`src/rtl/fir_pkg.sv`:
```
// Shared widths, filter timing constants and the state encoding for the FIR sample sequencer.
package fir_pkg;

    localparam int SAMPLE_W               = 16;
    localparam int NUM_TAPS               = 8;
    localparam int FILTER_LATENCY         = 9;
    localparam int TIMEOUT_CYCLES_DEFAULT = 32;

    // Sequencer states, kept as plain constants so legacy tools can share the encoding.
    typedef logic [2:0] seq_state_t;
    localparam seq_state_t ST_IDLE      = 3'd0;
    localparam seq_state_t ST_START     = 3'd1;
    localparam seq_state_t ST_WAIT_DONE = 3'd2;
    localparam seq_state_t ST_CAPTURE   = 3'd3;
    localparam seq_state_t ST_OUTPUT    = 3'd4;

endpackage

```
`src/rtl/fir_sample_sequencer_if.sv`:
```
// Sample stream, filter control and result stream of the FIR sample sequencer.
interface fir_sample_sequencer_if;
    import fir_pkg::*;

    logic                in_valid;
    logic                in_ready;
    logic [SAMPLE_W-1:0] in_data;
    logic                filt_start;
    logic [SAMPLE_W-1:0] filt_data;
    logic                filt_done;
    logic [SAMPLE_W-1:0] filt_result;
    logic                out_valid;
    logic                out_ready;
    logic [SAMPLE_W-1:0] out_data;
    logic                timeout_err;

    modport slave (
        input  in_valid, in_data, filt_done, filt_result, out_ready,
        output in_ready, filt_start, filt_data, out_valid, out_data, timeout_err
    );

    modport master (
        output in_valid, in_data, filt_done, filt_result, out_ready,
        input  in_ready, filt_start, filt_data, out_valid, out_data, timeout_err
    );

endinterface

```
`src/rtl/fir_seq_fifo.sv`:
```
// Synchronous sample FIFO; head word is visible combinationally, pointers carry an extra wrap bit.
module fir_seq_fifo #(
    parameter int DEPTH = 4,
    parameter int WIDTH = 16
) (
    input  logic             clock,
    input  logic             reset_n,
    input  logic             push,
    input  logic [WIDTH-1:0] push_data,
    input  logic             pop,
    output logic [WIDTH-1:0] head_data,
    output logic             empty,
    output logic             full
);

    localparam int AW = $clog2(DEPTH);

    logic [WIDTH-1:0] mem_q [DEPTH];
    logic [AW:0]      wr_ptr_q, wr_ptr_d;
    logic [AW:0]      rd_ptr_q, rd_ptr_d;
    logic             do_push, do_pop;

    assign do_push   = push && !full;
    assign do_pop    = pop && !empty;
    assign empty     = (wr_ptr_q == rd_ptr_q);
    assign full      = (wr_ptr_q[AW] != rd_ptr_q[AW]) && (wr_ptr_q[AW-1:0] == rd_ptr_q[AW-1:0]);
    assign head_data = mem_q[rd_ptr_q[AW-1:0]];

    always_comb begin
        wr_ptr_d = do_push ? wr_ptr_q + 1'b1 : wr_ptr_q;
        rd_ptr_d = do_pop  ? rd_ptr_q + 1'b1 : rd_ptr_q;
    end

    // NOTE: sequential state is written with <= so every flop samples pre-edge values.
    always_ff @(posedge clock or negedge reset_n) begin
        if (!reset_n) begin
            wr_ptr_q <= '0;
            rd_ptr_q <= '0;
        end else begin
            wr_ptr_q <= wr_ptr_d;
            rd_ptr_q <= rd_ptr_d;
        end
    end

    // NOTE: storage is not reset; the pointers alone define which words are valid.
    always_ff @(posedge clock) begin
        if (do_push) begin
            mem_q[wr_ptr_q[AW-1:0]] <= push_data;
        end
    end

endmodule

```
`src/rtl/fir_sample_sequencer.sv`:
```
// Feeds buffered samples to the FIR stage one at a time and returns each result on a stream.
// Optional statistics counters are enabled with `define FIR_SEQ_STATS_EN.
module fir_sample_sequencer
    import fir_pkg::*;
#(
    parameter int DEPTH          = 4,
    parameter int TIMEOUT_CYCLES = TIMEOUT_CYCLES_DEFAULT
) (
    input  logic                  clock,
    input  logic                  reset_n,
    fir_sample_sequencer_if.slave bus
`ifdef FIR_SEQ_STATS_EN
    ,
    output logic [15:0]           stat_done_cnt,
    output logic [7:0]            stat_timeout_cnt
`endif
);

    localparam int                CNT_W    = $clog2(TIMEOUT_CYCLES);
    localparam logic [CNT_W-1:0]  CNT_LAST = CNT_W'(TIMEOUT_CYCLES - 1);

    seq_state_t          state_q, state_d;
    logic                filt_start_q, filt_start_d;
    logic [SAMPLE_W-1:0] filt_data_q, filt_data_d;
    logic                out_valid_q, out_valid_d;
    logic [SAMPLE_W-1:0] out_data_q, out_data_d;
    logic                timeout_err_q, timeout_err_d;
    logic [CNT_W-1:0]    cnt_q, cnt_d;

    logic                fifo_push, fifo_pop, fifo_empty, fifo_full;
    logic [SAMPLE_W-1:0] fifo_head;

    assign bus.in_ready = reset_n && !fifo_full;
    assign fifo_push    = bus.in_valid && bus.in_ready;
    assign fifo_pop     = (state_q == ST_IDLE) && !fifo_empty;

    fir_seq_fifo #(
        .DEPTH (DEPTH),
        .WIDTH (SAMPLE_W)
    ) u_fifo (
        .clock     (clock),
        .reset_n   (reset_n),
        .push      (fifo_push),
        .push_data (bus.in_data),
        .pop       (fifo_pop),
        .head_data (fifo_head),
        .empty     (fifo_empty),
        .full      (fifo_full)
    );

    // NOTE: every signal gets a hold/default value first, so no latch can be inferred.
    always_comb begin
        state_d       = state_q;
        filt_start_d  = 1'b0;
        filt_data_d   = filt_data_q;
        out_valid_d   = out_valid_q;
        out_data_d    = out_data_q;
        timeout_err_d = timeout_err_q;
        cnt_d         = cnt_q;
        case (state_q)
            ST_IDLE: begin
                if (!fifo_empty) begin
                    filt_data_d  = fifo_head;
                    filt_start_d = 1'b1;
                    state_d      = ST_START;
                end
            end
            ST_START: begin
                cnt_d   = '0;
                state_d = ST_WAIT_DONE;
            end
            ST_WAIT_DONE: begin
                // filt_done is only looked at here, so stale or unknown pulses elsewhere are harmless.
                if (bus.filt_done) begin
                    state_d = ST_CAPTURE;
                end else begin
                    cnt_d = cnt_q + 1'b1;
                    if (cnt_d == CNT_LAST) begin
                        timeout_err_d = 1'b1;
                        state_d       = ST_IDLE;
                    end
                end
            end
            ST_CAPTURE: begin
                out_data_d  = bus.filt_result;
                out_valid_d = 1'b1;
                state_d     = ST_OUTPUT;
            end
            ST_OUTPUT: begin
                if (bus.out_ready) begin
                    out_valid_d = 1'b0;
                    state_d     = ST_IDLE;
                end
            end
            default: state_d = ST_IDLE;
        endcase
    end

    always_ff @(posedge clock or negedge reset_n) begin
        if (!reset_n) begin
            state_q       <= ST_IDLE;
            filt_start_q  <= 1'b0;
            filt_data_q   <= '0;
            out_valid_q   <= 1'b0;
            out_data_q    <= '0;
            timeout_err_q <= 1'b0;
            cnt_q         <= '0;
        end else begin
            state_q       <= state_d;
            filt_start_q  <= filt_start_d;
            filt_data_q   <= filt_data_d;
            out_valid_q   <= out_valid_d;
            out_data_q    <= out_data_d;
            timeout_err_q <= timeout_err_d;
            cnt_q         <= cnt_d;
        end
    end

    assign bus.filt_start  = filt_start_q;
    assign bus.filt_data   = filt_data_q;
    assign bus.out_valid   = out_valid_q;
    assign bus.out_data    = out_data_q;
    assign bus.timeout_err = timeout_err_q;

`ifdef FIR_SEQ_STATS_EN
    logic        done_evt, tmo_evt;
    logic [15:0] done_cnt_q, done_cnt_d;
    logic [7:0]  tmo_cnt_q, tmo_cnt_d;

    assign done_evt = (state_q == ST_OUTPUT) && bus.out_ready;
    assign tmo_evt  = (state_q == ST_WAIT_DONE) && (state_d == ST_IDLE);

    always_comb begin
        done_cnt_d = done_cnt_q + 16'(done_evt);
        tmo_cnt_d  = tmo_cnt_q + 8'(tmo_evt);
    end

    always_ff @(posedge clock or negedge reset_n) begin
        if (!reset_n) begin
            done_cnt_q <= '0;
            tmo_cnt_q  <= '0;
        end else begin
            done_cnt_q <= done_cnt_d;
            tmo_cnt_q  <= tmo_cnt_d;
        end
    end

    assign stat_done_cnt    = done_cnt_q;
    assign stat_timeout_cnt = tmo_cnt_q;
`endif

endmodule
```
`src/flat_wrapper.sv`:
```
// flat-port wrapper written by rule: the top's interface ports become plain ports
module fir_sample_sequencer_flat import fir_pkg::*;
#(
    parameter int DEPTH          = 4,
    parameter int TIMEOUT_CYCLES = TIMEOUT_CYCLES_DEFAULT
)
  (clock, reset_n, bus_in_valid, bus_in_data, bus_filt_done, bus_filt_result, bus_out_ready, bus_in_ready, bus_filt_start, bus_filt_data, bus_out_valid, bus_out_data, bus_timeout_err);
  fir_sample_sequencer_if bus_i ();
  input  logic clock;
  input  logic reset_n;
  input wire logic [$bits(bus_i.in_valid)-1:0] bus_in_valid;
  input wire logic [$bits(bus_i.in_data)-1:0] bus_in_data;
  input wire logic [$bits(bus_i.filt_done)-1:0] bus_filt_done;
  input wire logic [$bits(bus_i.filt_result)-1:0] bus_filt_result;
  input wire logic [$bits(bus_i.out_ready)-1:0] bus_out_ready;
  output wire logic [$bits(bus_i.in_ready)-1:0] bus_in_ready;
  output wire logic [$bits(bus_i.filt_start)-1:0] bus_filt_start;
  output wire logic [$bits(bus_i.filt_data)-1:0] bus_filt_data;
  output wire logic [$bits(bus_i.out_valid)-1:0] bus_out_valid;
  output wire logic [$bits(bus_i.out_data)-1:0] bus_out_data;
  output wire logic [$bits(bus_i.timeout_err)-1:0] bus_timeout_err;
  assign bus_i.in_valid = bus_in_valid;
  assign bus_i.in_data = bus_in_data;
  assign bus_i.filt_done = bus_filt_done;
  assign bus_i.filt_result = bus_filt_result;
  assign bus_i.out_ready = bus_out_ready;
  assign bus_in_ready = bus_i.in_ready;
  assign bus_filt_start = bus_i.filt_start;
  assign bus_filt_data = bus_i.filt_data;
  assign bus_out_valid = bus_i.out_valid;
  assign bus_out_data = bus_i.out_data;
  assign bus_timeout_err = bus_i.timeout_err;
  fir_sample_sequencer #(.DEPTH(DEPTH), .TIMEOUT_CYCLES(TIMEOUT_CYCLES)) u_core (.clock(clock), .reset_n(reset_n), .bus(bus_i));
endmodule
```
`config.mk`:
```
export PLATFORM = asap7
export DESIGN_NAME = fir_sample_sequencer_flat
export DESIGN_NICKNAME = d
export VERILOG_FILES = /design/src/rtl/fir_pkg.sv /design/src/rtl/fir_sample_sequencer_if.sv /design/src/rtl/fir_seq_fifo.sv /design/src/rtl/fir_sample_sequencer.sv /design/src/flat_wrapper.sv
export SDC_FILE = /design/constraint.sdc
export NUM_CORES = 1
export LEC_CHECK = 0
export BUFFER_PORTS_ARGS = -buffer_cell BUFx3_ASAP7_75t_R
export CAP_MARGIN = 10
export CORE_MARGIN = 1.5
export CORE_UTILIZATION = 45
export CORNER = TC
export DETAILED_ROUTE_END_ITERATION = 16
export HOLD_SLACK_MARGIN = 3.0
export PLACE_DENSITY = 0.66
export SLEW_MARGIN = 5
export SYNTH_ARGS = -nofsm -noshare
export SYNTH_HDL_FRONTEND = slang
export SYNTH_HIERARCHICAL = 1
export SYNTH_MINIMUM_KEEP_SIZE = 0
export SYNTH_SLANG_ARGS = --single-unit
```
`constraint.sdc`:
```
# times in ps, capacitances in fF
create_clock -name clock -period 888 [get_ports clock]
set_input_delay 44.4 -clock clock [delete_from_list [all_inputs] [get_ports clock]]
set_output_delay 44.4 -clock clock [all_outputs]
set_load 1 [all_outputs]
```
; ---- After elaboration in Yosys (flattened, before gate mapping)
; Memories as Yosys holds them, arrays and structs flattened. A register that Yosys moved wholly into a read port is not among the register bits.
; Cells that the tools add are included.
; W data, S select, Z words.
[word_totals]
n_memories = 1
wordCells = 56
input_bits = 37
ramBits = 64
regBits = 33
[memory_table]
columns = name, depth, word_bits, read_ports, rd_clocked_by_memory_dff, write_ports, line
row1 = u_core.u_fifo.mem_q, 4, 16, 1, 1, 1, fir_seq_fifo.sv:18  ; logic [WIDTH-1:0] mem_q [DEPTH];
[classes]
eq_ne = 12
addsub = 3
mux = 13
bitwise = 2
n_reduce_logical = 17
[op_table]
columns = op, n
row1 = $pmux W3 S5, 1
row2 = $mux W3, 4
row3 = $pmux W5 S2, 1
row4 = $add A3 B1 Y3 const B, 2
row5 = $eq A3 B2 Y1 const B, 2
row6 = $logic_and A1 B1 Y1, 6
row7 = $ne A2 B2 Y1 const B, 3
row8 = $reduce_and A2 Y1, 3
row9 = $reduce_and A3 Y1, 2
row10 = $add A5 B1 Y5 const B, 1
row11 = $eq A5 B5 Y1 const B, 1
row12 = $mux W1, 5
row13 = $mux W5, 1
row14 = $reduce_bool A2 Y1, 2
row15 = $eq A3 B1 Y1 const B, 1
row16 = $eq A3 B3 Y1, 1
row17 = $eq A3 B3 Y1 const B, 1
row18 = $logic_not A1 Y1, 3
row19 = $logic_not A3 Y1, 1
row20 = $ne A3 B2 Y1 const B, 1
row21 = $eq A2 B2 Y1, 1
row22 = $not A1 Y1, 2
row23 = $pmux W1 S2, 1
row24 = $ne A1 B1 Y1, 1

; ---- Depth between registers and ports, before layout
; Gate-level depths: netlist (run 1).
[depth]
depth_word = 8
ltp_mapped = 12
ltp_nobuf = 9

; ---- Modules after synthesis
; Netlist (run 1), hierarchy kept.
[by_module_without_submodules]
columns = mod, cells_each, area_each_um2, instances
row1 = fir_seq_fifo, 395, 49.616, 1
row2 = fir_sample_sequencer, 205, 30.472, 1

; ---- Worst setup path after synthesis (run 1)
; No wires, ideal clock.
[synth_timing]
kind = register -> register
start = register u_core.u_fifo.wr_ptr_q[0]
end = register u_core.u_fifo.wr_ptr_q[2]
setup_time_ps = 18.8
arrival_ps = 360.0
required_time_ps = 869.2
path_stages_with_launch = 13
slack_ps = 509.2
path_cell_list = DFFASRHQNx1 BUFx4f XNOR2x2 NAND3x2 INVx5 INVx1 AND3x1 BUFx2 AND3x1 BUFx2 BUFx2 AND2x2 OA21x2
[synth_between]
elab_chain_len = 6
[synth_lines]
columns = element, line
row1 = from (decl), fir_seq_fifo.sv:19  ; logic [AW:0] wr_ptr_q, wr_ptr_d;
row2 = from (signal assigned), fir_seq_fifo.sv:40  ; wr_ptr_q <= wr_ptr_d;
row3 = $eq A2 B2 Y1, fir_seq_fifo.sv:26  ; assign full = (wr_ptr_q[AW] != rd_ptr_q[AW]) && (wr_ptr_q[AW-1:0] == rd_ptr_q[AW-1:0]);
row4 = $logic_and A1 B1 Y1, fir_seq_fifo.sv:26
row5 = named net u_core.fifo_full, fir_sample_sequencer.sv:30  ; logic fifo_push, fifo_pop, fifo_empty, fifo_full;
row6 = $logic_not A1 Y1, fir_sample_sequencer.sv:33  ; assign bus.in_ready = reset_n && !fifo_full;
row7 = $logic_and A1 B1 Y1, fir_sample_sequencer.sv:33
row8 = $logic_and A1 B1 Y1, fir_sample_sequencer.sv:34  ; assign fifo_push = bus.in_valid && bus.in_ready;
row9 = named net u_core.fifo_push, fir_sample_sequencer.sv:30
row10 = $logic_and A1 B1 Y1, fir_seq_fifo.sv:23  ; assign do_push = push && !full;
; The timed path passes the listed nets, and every way through them passes these cells.
; A chain may end at the register's enable or synchronous reset.

; ---- Worst setup path after layout (run 1)
[layout_timing]
start = register u_core.u_fifo.rd_ptr_q[0]
end = memory u_core.u_fifo.mem_q[3][9]
[layout_between]
elab_chain_len = 8
[layout_lines]
columns = element, line
row1 = from (decl), fir_seq_fifo.sv:20  ; logic [AW:0] rd_ptr_q, rd_ptr_d;
row2 = from (signal assigned), fir_seq_fifo.sv:41  ; rd_ptr_q <= rd_ptr_d;
row3 = $eq A2 B2 Y1, fir_seq_fifo.sv:26
row4 = $logic_and A1 B1 Y1, fir_seq_fifo.sv:26
row5 = named net u_core.fifo_full, fir_sample_sequencer.sv:30
row6 = $logic_not A1 Y1, fir_sample_sequencer.sv:33
row7 = $logic_and A1 B1 Y1, fir_sample_sequencer.sv:33
row8 = $logic_and A1 B1 Y1, fir_sample_sequencer.sv:34
row9 = named net u_core.fifo_push, fir_sample_sequencer.sv:30
row10 = $logic_and A1 B1 Y1, fir_seq_fifo.sv:23
row11 = $mux W1, fir_seq_fifo.sv:47  ; if (do_push) begin
row12 = $mux W1 (implied by the code), fir_seq_fifo.sv:48  ; mem_q[wr_ptr_q[AW-1:0]] <= push_data;
row13 = to (decl), fir_seq_fifo.sv:18
; The timed path passes the listed nets, and every way through them passes these cells.

==> impl_metrics.env, run 1 <==
export IMPL_status="finished clean"
export IMPL_clock_fmax_ghz=1.60
export IMPL_cts_root_buf="BUFx4"
export IMPL_dp_hpwl_um=1010
export IMPL_clkLatencyLatePin_ps=84
export IMPL_core_area_um2=172
export IMPL_tns_ps=0
export IMPL_worst_pin_slew_ps=199
export IMPL_synth_simple_area_share_pct=19.8
export IMPL_yosysMostFrequentCell="INVx1"
export IMPL_maxCapViolations=0
export IMPL_wl_um=1540
export IMPL_start_util_pct=46.5
export IMPL_ys_top_cells_by_count="INVx1 (94), NAND2x1 (70), DFFHQNx1 (64)"
export IMPL_synth_fa_ha_area_share_pct=0
export IMPL_async_reset_ff_share_pct=43.4
export IMPL_fin_nets=804
export IMPL_slowest_delay_ps=121
export IMPL_cpMaxStageDelayCell="DFFASRHQNx1"
export IMPL_cts_sinks=113
export IMPL_die_area_um2=267
export IMPL_worstSetupPathType="reg -> reg"
export IMPL_rsz0062_at_grt="no"
export IMPL_placed_cells=773
export IMPL_cts_tree="built"
export IMPL_grt_remaining_overflow=0
export IMPL_synth_yosys_seq_area_share_pct=46.5
export IMPL_rows=48
export IMPL_avgSynthCellArea_um2=0.133
export IMPL_start_kind="register"
export IMPL_crit_required_ps=962
export IMPL_crit_buf_inv=3
export IMPL_first_global_vias=5113
export IMPL_power_mw=0.914
export IMPL_synth_area_um2=80.1
export IMPL_antenna_cells=0
export IMPL_path_max_fanout=51
export IMPL_cts_buffers_inserted=17
export IMPL_ys_ff_latch=113
export IMPL_port_buffer_count=72
export IMPL_syn_to_final_growth_pct=21.6
export IMPL_synth_top_area_share_pct=23.3
export IMPL_clk_pin_slew_ps=14
export IMPL_first_iter_violations=145
export IMPL_ir_drop_mv=2.59
export IMPL_netlist_instances=600
export IMPL_cp_common_cell="AND3x1"
export IMPL_rr_endpoint="u_core/u_fifo/mem_q[3][9]"
export IMPL_cp_arrival_ps=698
export IMPL_critPathTopFamily="simple AND/OR/NAND/NOR gates"
export IMPL_wl_per_cell_um=1.75
export IMPL_leakagePower_nw=75.1
export IMPL_globalRouteTotalUtil_pct=7.07
export IMPL_dieHeight_um=16.3
export IMPL_relSlewSlack_pct=37.9
export IMPL_synth_area_leaders="DFFHQNx1 (23%), DFFASRHQNx1 (23%), NAND2x1 (7.6%)"
export IMPL_postRouteAntennaNets=0
export IMPL_drive_gt1_share_pct=38.1
export IMPL_nFillCells=873
export IMPL_ys_warn_count=34
export IMPL_die_w_um=16.3
export IMPL_hold_viol_final=0
export IMPL_vias=5686
export IMPL_drv_slew=0
export IMPL_reg2reg_depth=9
export IMPL_power_density_nw_per_um2=9390
export IMPL_synth_compound_area_share_pct=20.8
export IMPL_worstReg2RegStart="u_core/u_fifo/rd_ptr_q[0]"
export IMPL_grt_max_degree=67
export IMPL_fin_crit_ps=624
export IMPL_cp_cell_sequence="XNOR2x2, NAND3x2, INVx5, INVx1, AND3x1, BUFx3, AND3x1, NAND2x1, AO21x1"
export IMPL_cts_path_max_buffers=2
export IMPL_first_pass_iters=4
export IMPL_hold_path_class="in -> async"
export IMPL_drc=0
export IMPL_yosysTopAreaCell="DFFHQNx1"
export IMPL_finalClockSkew_ps=6.74
export IMPL_ys_flop_type="DFFHQNx1"
export IMPL_avgViaCountPerCell=6.49
export IMPL_ctsHtreeMaxLevel=4
export IMPL_finalNonFillerCells=876
export IMPL_period_share_pct=70.2
export IMPL_synth_xor_area_share_pct=1.60
export IMPL_end_kind="register"
export IMPL_grt_pass1_wl_um=2450
export IMPL_gp_congestion=0.560
export IMPL_synth_comb_area_leader="compound AO/OA/AOI/OAI gates"
export IMPL_yosysUniqueCellTypes=39
export IMPL_r2r_setup_slack_ps=264
export IMPL_io_pin_count=73
export IMPL_setup_viol=0
report_power, final:
part           switching (mW)  internal (mW)
sequential             0.0559          0.270
clock                  0.0603          0.113
combinational           0.201          0.214
final cells by class:
cell class / count / area [um^2] / share of cell area [%]
flip-flops and latches: 113 / 37.2 / 38.3
clock inverters: 2 / 0.146 / 0.150
tie cells: 49 / 2.14 / 2.20
well taps: 96 / 2.80 / 2.88
repair buffers: 146 / 11.7 / 12.1
inverters: 97 / 4.37 / 4.49
multi-input cells: 343 / 33.9 / 34.8
clock buffers: 30 / 5.06 / 5.20
worst register-to-register path, delay by kind of cell (launching register included):
kind	cells	stage delay, ps
AND/OR/NAND/NOR	4	288
flip-flops	1	121
buffers and inverters	3	96
XOR/XNOR	1	69
AO/OA/AOI/OAI	1	41
placed cells by master, fill, tap and decap left out, types with 2 or more instances in the layout:
| master | Yosys | routed |
|---|---|---|
| OA21x2 | 54 | 54 |
| OAI21x1 | 3 | 3 |
| DFFHQNx1 | 64 | 64 |
| INVx1 | 94 | 94 |
| OR3x1 | 6 | 6 |
| AND3x1 | 22 | 22 |
| OR4x2 | 2 | 2 |
| BUFx4f | 2 | 5 |
| OR4x1 | 3 | 3 |
| AND2x2 | 5 | 5 |
| XNOR2x2 | 6 | 6 |
| INVx3 | 1 | 3 |
| AND4x1 | 32 | 32 |
| NOR2x1 | 19 | 19 |
| DFFASRHQNx1 | 49 | 49 |
| BUFx3 | 2 | 75 |
| OR2x2 | 2 | 2 |
| AOI21x1 | 4 | 4 |
| AO21x2 | 21 | 21 |
| NAND2x1 | 70 | 70 |
| XOR2x2 | 2 | 2 |
| OR5x1 | 2 | 2 |
| AO21x1 | 61 | 61 |
| BUFx2 | 27 | 75 |
| TIEHIx1 | 2 | 49 |
| BUFx10 | 0 | 20 |
| OA211x2 | 20 | 20 |
flip-flops by register name, indices dropped and copies added (netlist names):
signal	cells
u_core/u_fifo/mem_q	64
u_core/bus.filt_data	16
u_core/bus.out_data	16
u_core/cnt_q	5
u_core/state_q	3
u_core/u_fifo/rd_ptr_q	3
u_core/u_fifo/wr_ptr_q	3
u_core/bus.filt_start	1
u_core/bus.out_valid	1
u_core/bus.timeout_err	1
routing by layer:
metal	wire, um	up-vias	track usage (%)
M1	-	2256	-
M2	643	3067	16.7
M3	731	315	13.5
M4	123	48	2.55
M5	36	0	1.76
M6	0	0	0
M7	0	-	0
cells by family (layout without fill, tap and decap cells):
logic type	count (synthesis)	after routing
other	2	49
XOR/XNOR	8	8
AO/OA/AOI/OAI	166	166
flip-flops	113	113
AND/OR/NAND/NOR	169	169
buffers and inverters	142	275
worst max path at each step:
stage                              startpoint                         to  slack (ps)  depth (start not counted)
global placement    u_core/u_fifo/rd_ptr_q[0]  u_core/u_fifo/mem_q[3][5]         300                          9
global route        u_core/u_fifo/rd_ptr_q[0]  u_core/u_fifo/mem_q[3][4]         245                          9
CTS                 u_core/u_fifo/rd_ptr_q[0]  u_core/u_fifo/mem_q[3][9]         278                          9
finish              u_core/u_fifo/rd_ptr_q[0]  u_core/u_fifo/mem_q[3][9]         264                          9
detailed placement  u_core/u_fifo/rd_ptr_q[0]  u_core/u_fifo/mem_q[3][9]         285                          9
floorplan           u_core/u_fifo/wr_ptr_q[0]  u_core/u_fifo/wr_ptr_q[2]         509                         12
metrics by stage:
stage	hold slack, ps	area [um^2]	setup slack [ps]	util, %
after global placement	55.9	87.0	300	50.5
after floorplan	23.2	82.1	509	-
after global routing	7.04	97.4	245	56.5
after CTS	3.42	96.7	278	56.2
after detailed placement	56.5	87.0	285	50.5
final	7.21	97.4	264	56.5
repair_timing:
item | 4_1_cts | 5_1_grt
hold buffers | 62 | 9
gates resized for setup | 0 | 0
setup buffers | 0 | 0
endpoints found under the hold margin | 131 | 9
Note: power is estimated with default switching activity, not from simulation.
==> inputs of run 2 (changes only) <==
--- a/config.mk
+++ b/config.mk
@@ -12,7 +12,7 @@
 export CORNER = TC
 export DETAILED_ROUTE_END_ITERATION = 16
 export HOLD_SLACK_MARGIN = 3.0
-export PLACE_DENSITY = 0.66
+export PLACE_DENSITY = 0.68
 export SLEW_MARGIN = 5
 export SYNTH_ARGS = -nofsm -noshare
 export SYNTH_HDL_FRONTEND = slang
==> constraint.sdc (replaced) <==
# times in ps, capacitances in fF
create_clock -name clock -period 535 [get_ports clock]
set_input_delay 26.75 -clock clock [delete_from_list [all_inputs] [get_ports clock]]
set_output_delay 26.75 -clock clock [all_outputs]
set_load 1 [all_outputs]
==> impl_metrics.env, run 2 (synthesized netlist as in run 1, its figures left out) <==
export IMPL_status="finished clean"
export IMPL_hold_viol_final=0
export IMPL_cts_sinks=113
export IMPL_pwr_share_seq_pct=34.6
export IMPL_first_global_vias=5381
export IMPL_end_kind="register"
export IMPL_slowest_delay_ps=84
export IMPL_dp_hpwl_um=995
export IMPL_globalRouteTotalUtil_pct=7.36
export IMPL_grt_max_degree=67
export IMPL_start_kind="register"
export IMPL_drc=0
export IMPL_hold_buffers=87
export IMPL_worst_pin_slew_ps=231
export IMPL_rsz0062_at_grt="no"
export IMPL_die_area_um2=267
export IMPL_antenna_cells=0
export IMPL_path_max_fanout=19
export IMPL_vias=5785
export IMPL_leakagePower_nw=76.9
export IMPL_clk_pin_slew_ps=14
export IMPL_start_util_pct=46.5
export IMPL_clkPwrFrac_pct=18.0
export IMPL_worstSetupPathType="reg -> reg"
export IMPL_cp_arrival_ps=515
export IMPL_wl_um=1590
export IMPL_port_buffer_count=72
export IMPL_final_common_cell="INVx1"
export IMPL_clock_fmax_ghz=2.27
export IMPL_postCtsSetupRepairBufs=0
export IMPL_setup_viol=0
export IMPL_finalClockSkew_ps=5.23
export IMPL_placed_cells=777
export IMPL_cp_cell_sequence="XNOR2x2, NAND3x2, INVx5, INVx1, AND3x1, AND3x1, NAND2x1, AO21x1"
export IMPL_fin_nets=828
export IMPL_cts_root_buf="BUFx4"
export IMPL_io_pin_count=73
export IMPL_cpMaxStageDelayCell="AND3x1"
export IMPL_clkLatencyLatePin_ps=82
export IMPL_die_w_um=16.3
export IMPL_tns_ps=0
export IMPL_place_ws_ps=104
export IMPL_holdWs_ps=6.32
export IMPL_cts_path_max_buffers=2
export IMPL_drv_slew=0
export IMPL_finalWorstSetupSlack_ps=94.2
export IMPL_postRouteAntennaNets=0
export IMPL_hold_path_class="in -> reg"
export IMPL_pwr_share_comb_pct=47.4
export IMPL_cellInternalPower_mw=1.00
export IMPL_avgViaCountPerCell=6.43
export IMPL_cts_buffers_inserted=17
export IMPL_grt_remaining_overflow=0
export IMPL_fin_crit_ps=441
export IMPL_dieHeight_um=16.3
export IMPL_maxCapViolations=0
export IMPL_largest_reg_flops=64
export IMPL_postCtsResizedCells=0
export IMPL_drive_gt1_share_pct=39.9
export IMPL_fin_util_pct=57.5
export IMPL_power_density_nw_per_um2=15600
export IMPL_wl_per_cell_um=1.77
export IMPL_cp_common_cell="AND3x1"
export IMPL_finalNonFillerCells=900
export IMPL_syn_to_final_growth_pct=23.6
export IMPL_core_area_um2=172
export IMPL_period_share_pct=82.4
export IMPL_power_mw=1.54
export IMPL_ctsHtreeMaxLevel=4
export IMPL_grt_pass1_wl_um=2550
export IMPL_first_iter_violations=197
export IMPL_switching_share_pct=35.1
export IMPL_first_pass_iters=4
export IMPL_cts_tree="built"
export IMPL_final_cell_mix="INVx1 (94), BUFx2 (93), BUFx3 (79)"
export IMPL_ir_drop_mv=4.05
export IMPL_dpl_cell_area_um2=87.3
export IMPL_rows=48
export IMPL_power_switching_mw=0.542
export IMPL_gp_congestion=0.541
export IMPL_crit_required_ps=609
export IMPL_finalInstanceArea_um2=99.0
export IMPL_relSlewSlack_pct=27.9
-- run 2: path summary, 6_finish.rpt --
check,start,endpoint,slack [ps],depth (start not counted)
min reg2reg,u_core/bus.timeout_err,u_core/bus.timeout_err,56,1
max,u_core/u_fifo/wr_ptr_q[1],u_core/u_fifo/mem_q[3][10],94,8
min,bus_in_data[3],u_core/u_fifo/mem_q[0][3],6,4
max reg2reg,u_core/u_fifo/wr_ptr_q[1],u_core/u_fifo/mem_q[3][10],94,8
min in group asynchronous,reset_n,u_core/bus.out_data[10],17,3
max in group asynchronous,reset_n,u_core/bus.filt_data[7],461,3
-- run 2: power groups by stage --
stage	logic (mW)	clock network (mW)	registers, mW
after floorplan	0.644	0	0.520
after global placement	0.685	0	0.538
after detailed placement	0.691	0	0.541
after CTS	0.728	0.281	0.534
after global routing	0.768	0.289	0.542
final	0.731	0.278	0.534
-- run 2: routing by layer --
metal | up-vias | track usage [%] | wire, um
M2 | 3109 | 17.2 | 643
M4 | 42 | 2.78 | 145
M5 | 0 | 1.92 | 43
M3 | 330 | 14.1 | 756
M7 | - | 0 | 0
M1 | 2304 | - | -
M6 | 0 | 0 | 0
-- run 2: final cells by class --
class	count	area [um^2]
multi-input combinational	343	33.9
sequential	113	37.2
timing repair buffer	170	13.5
inverter	97	4.37
fill	913	73.2
tie	49	2.14
clock buffer	24	4.45
clock inverter	8	0.598
tap	96	2.80
-- run 2: worst max-delay path, delay by kind of cell (launching register included) --
kind | cells | cell delay, ps
xor gates and xnor gates | 1 | 55
buffers and inverters | 2 | 23
AOI/OAI and AO/OA | 1 | 38
and+or+nand+nor | 4 | 227
DFF | 1 | 83
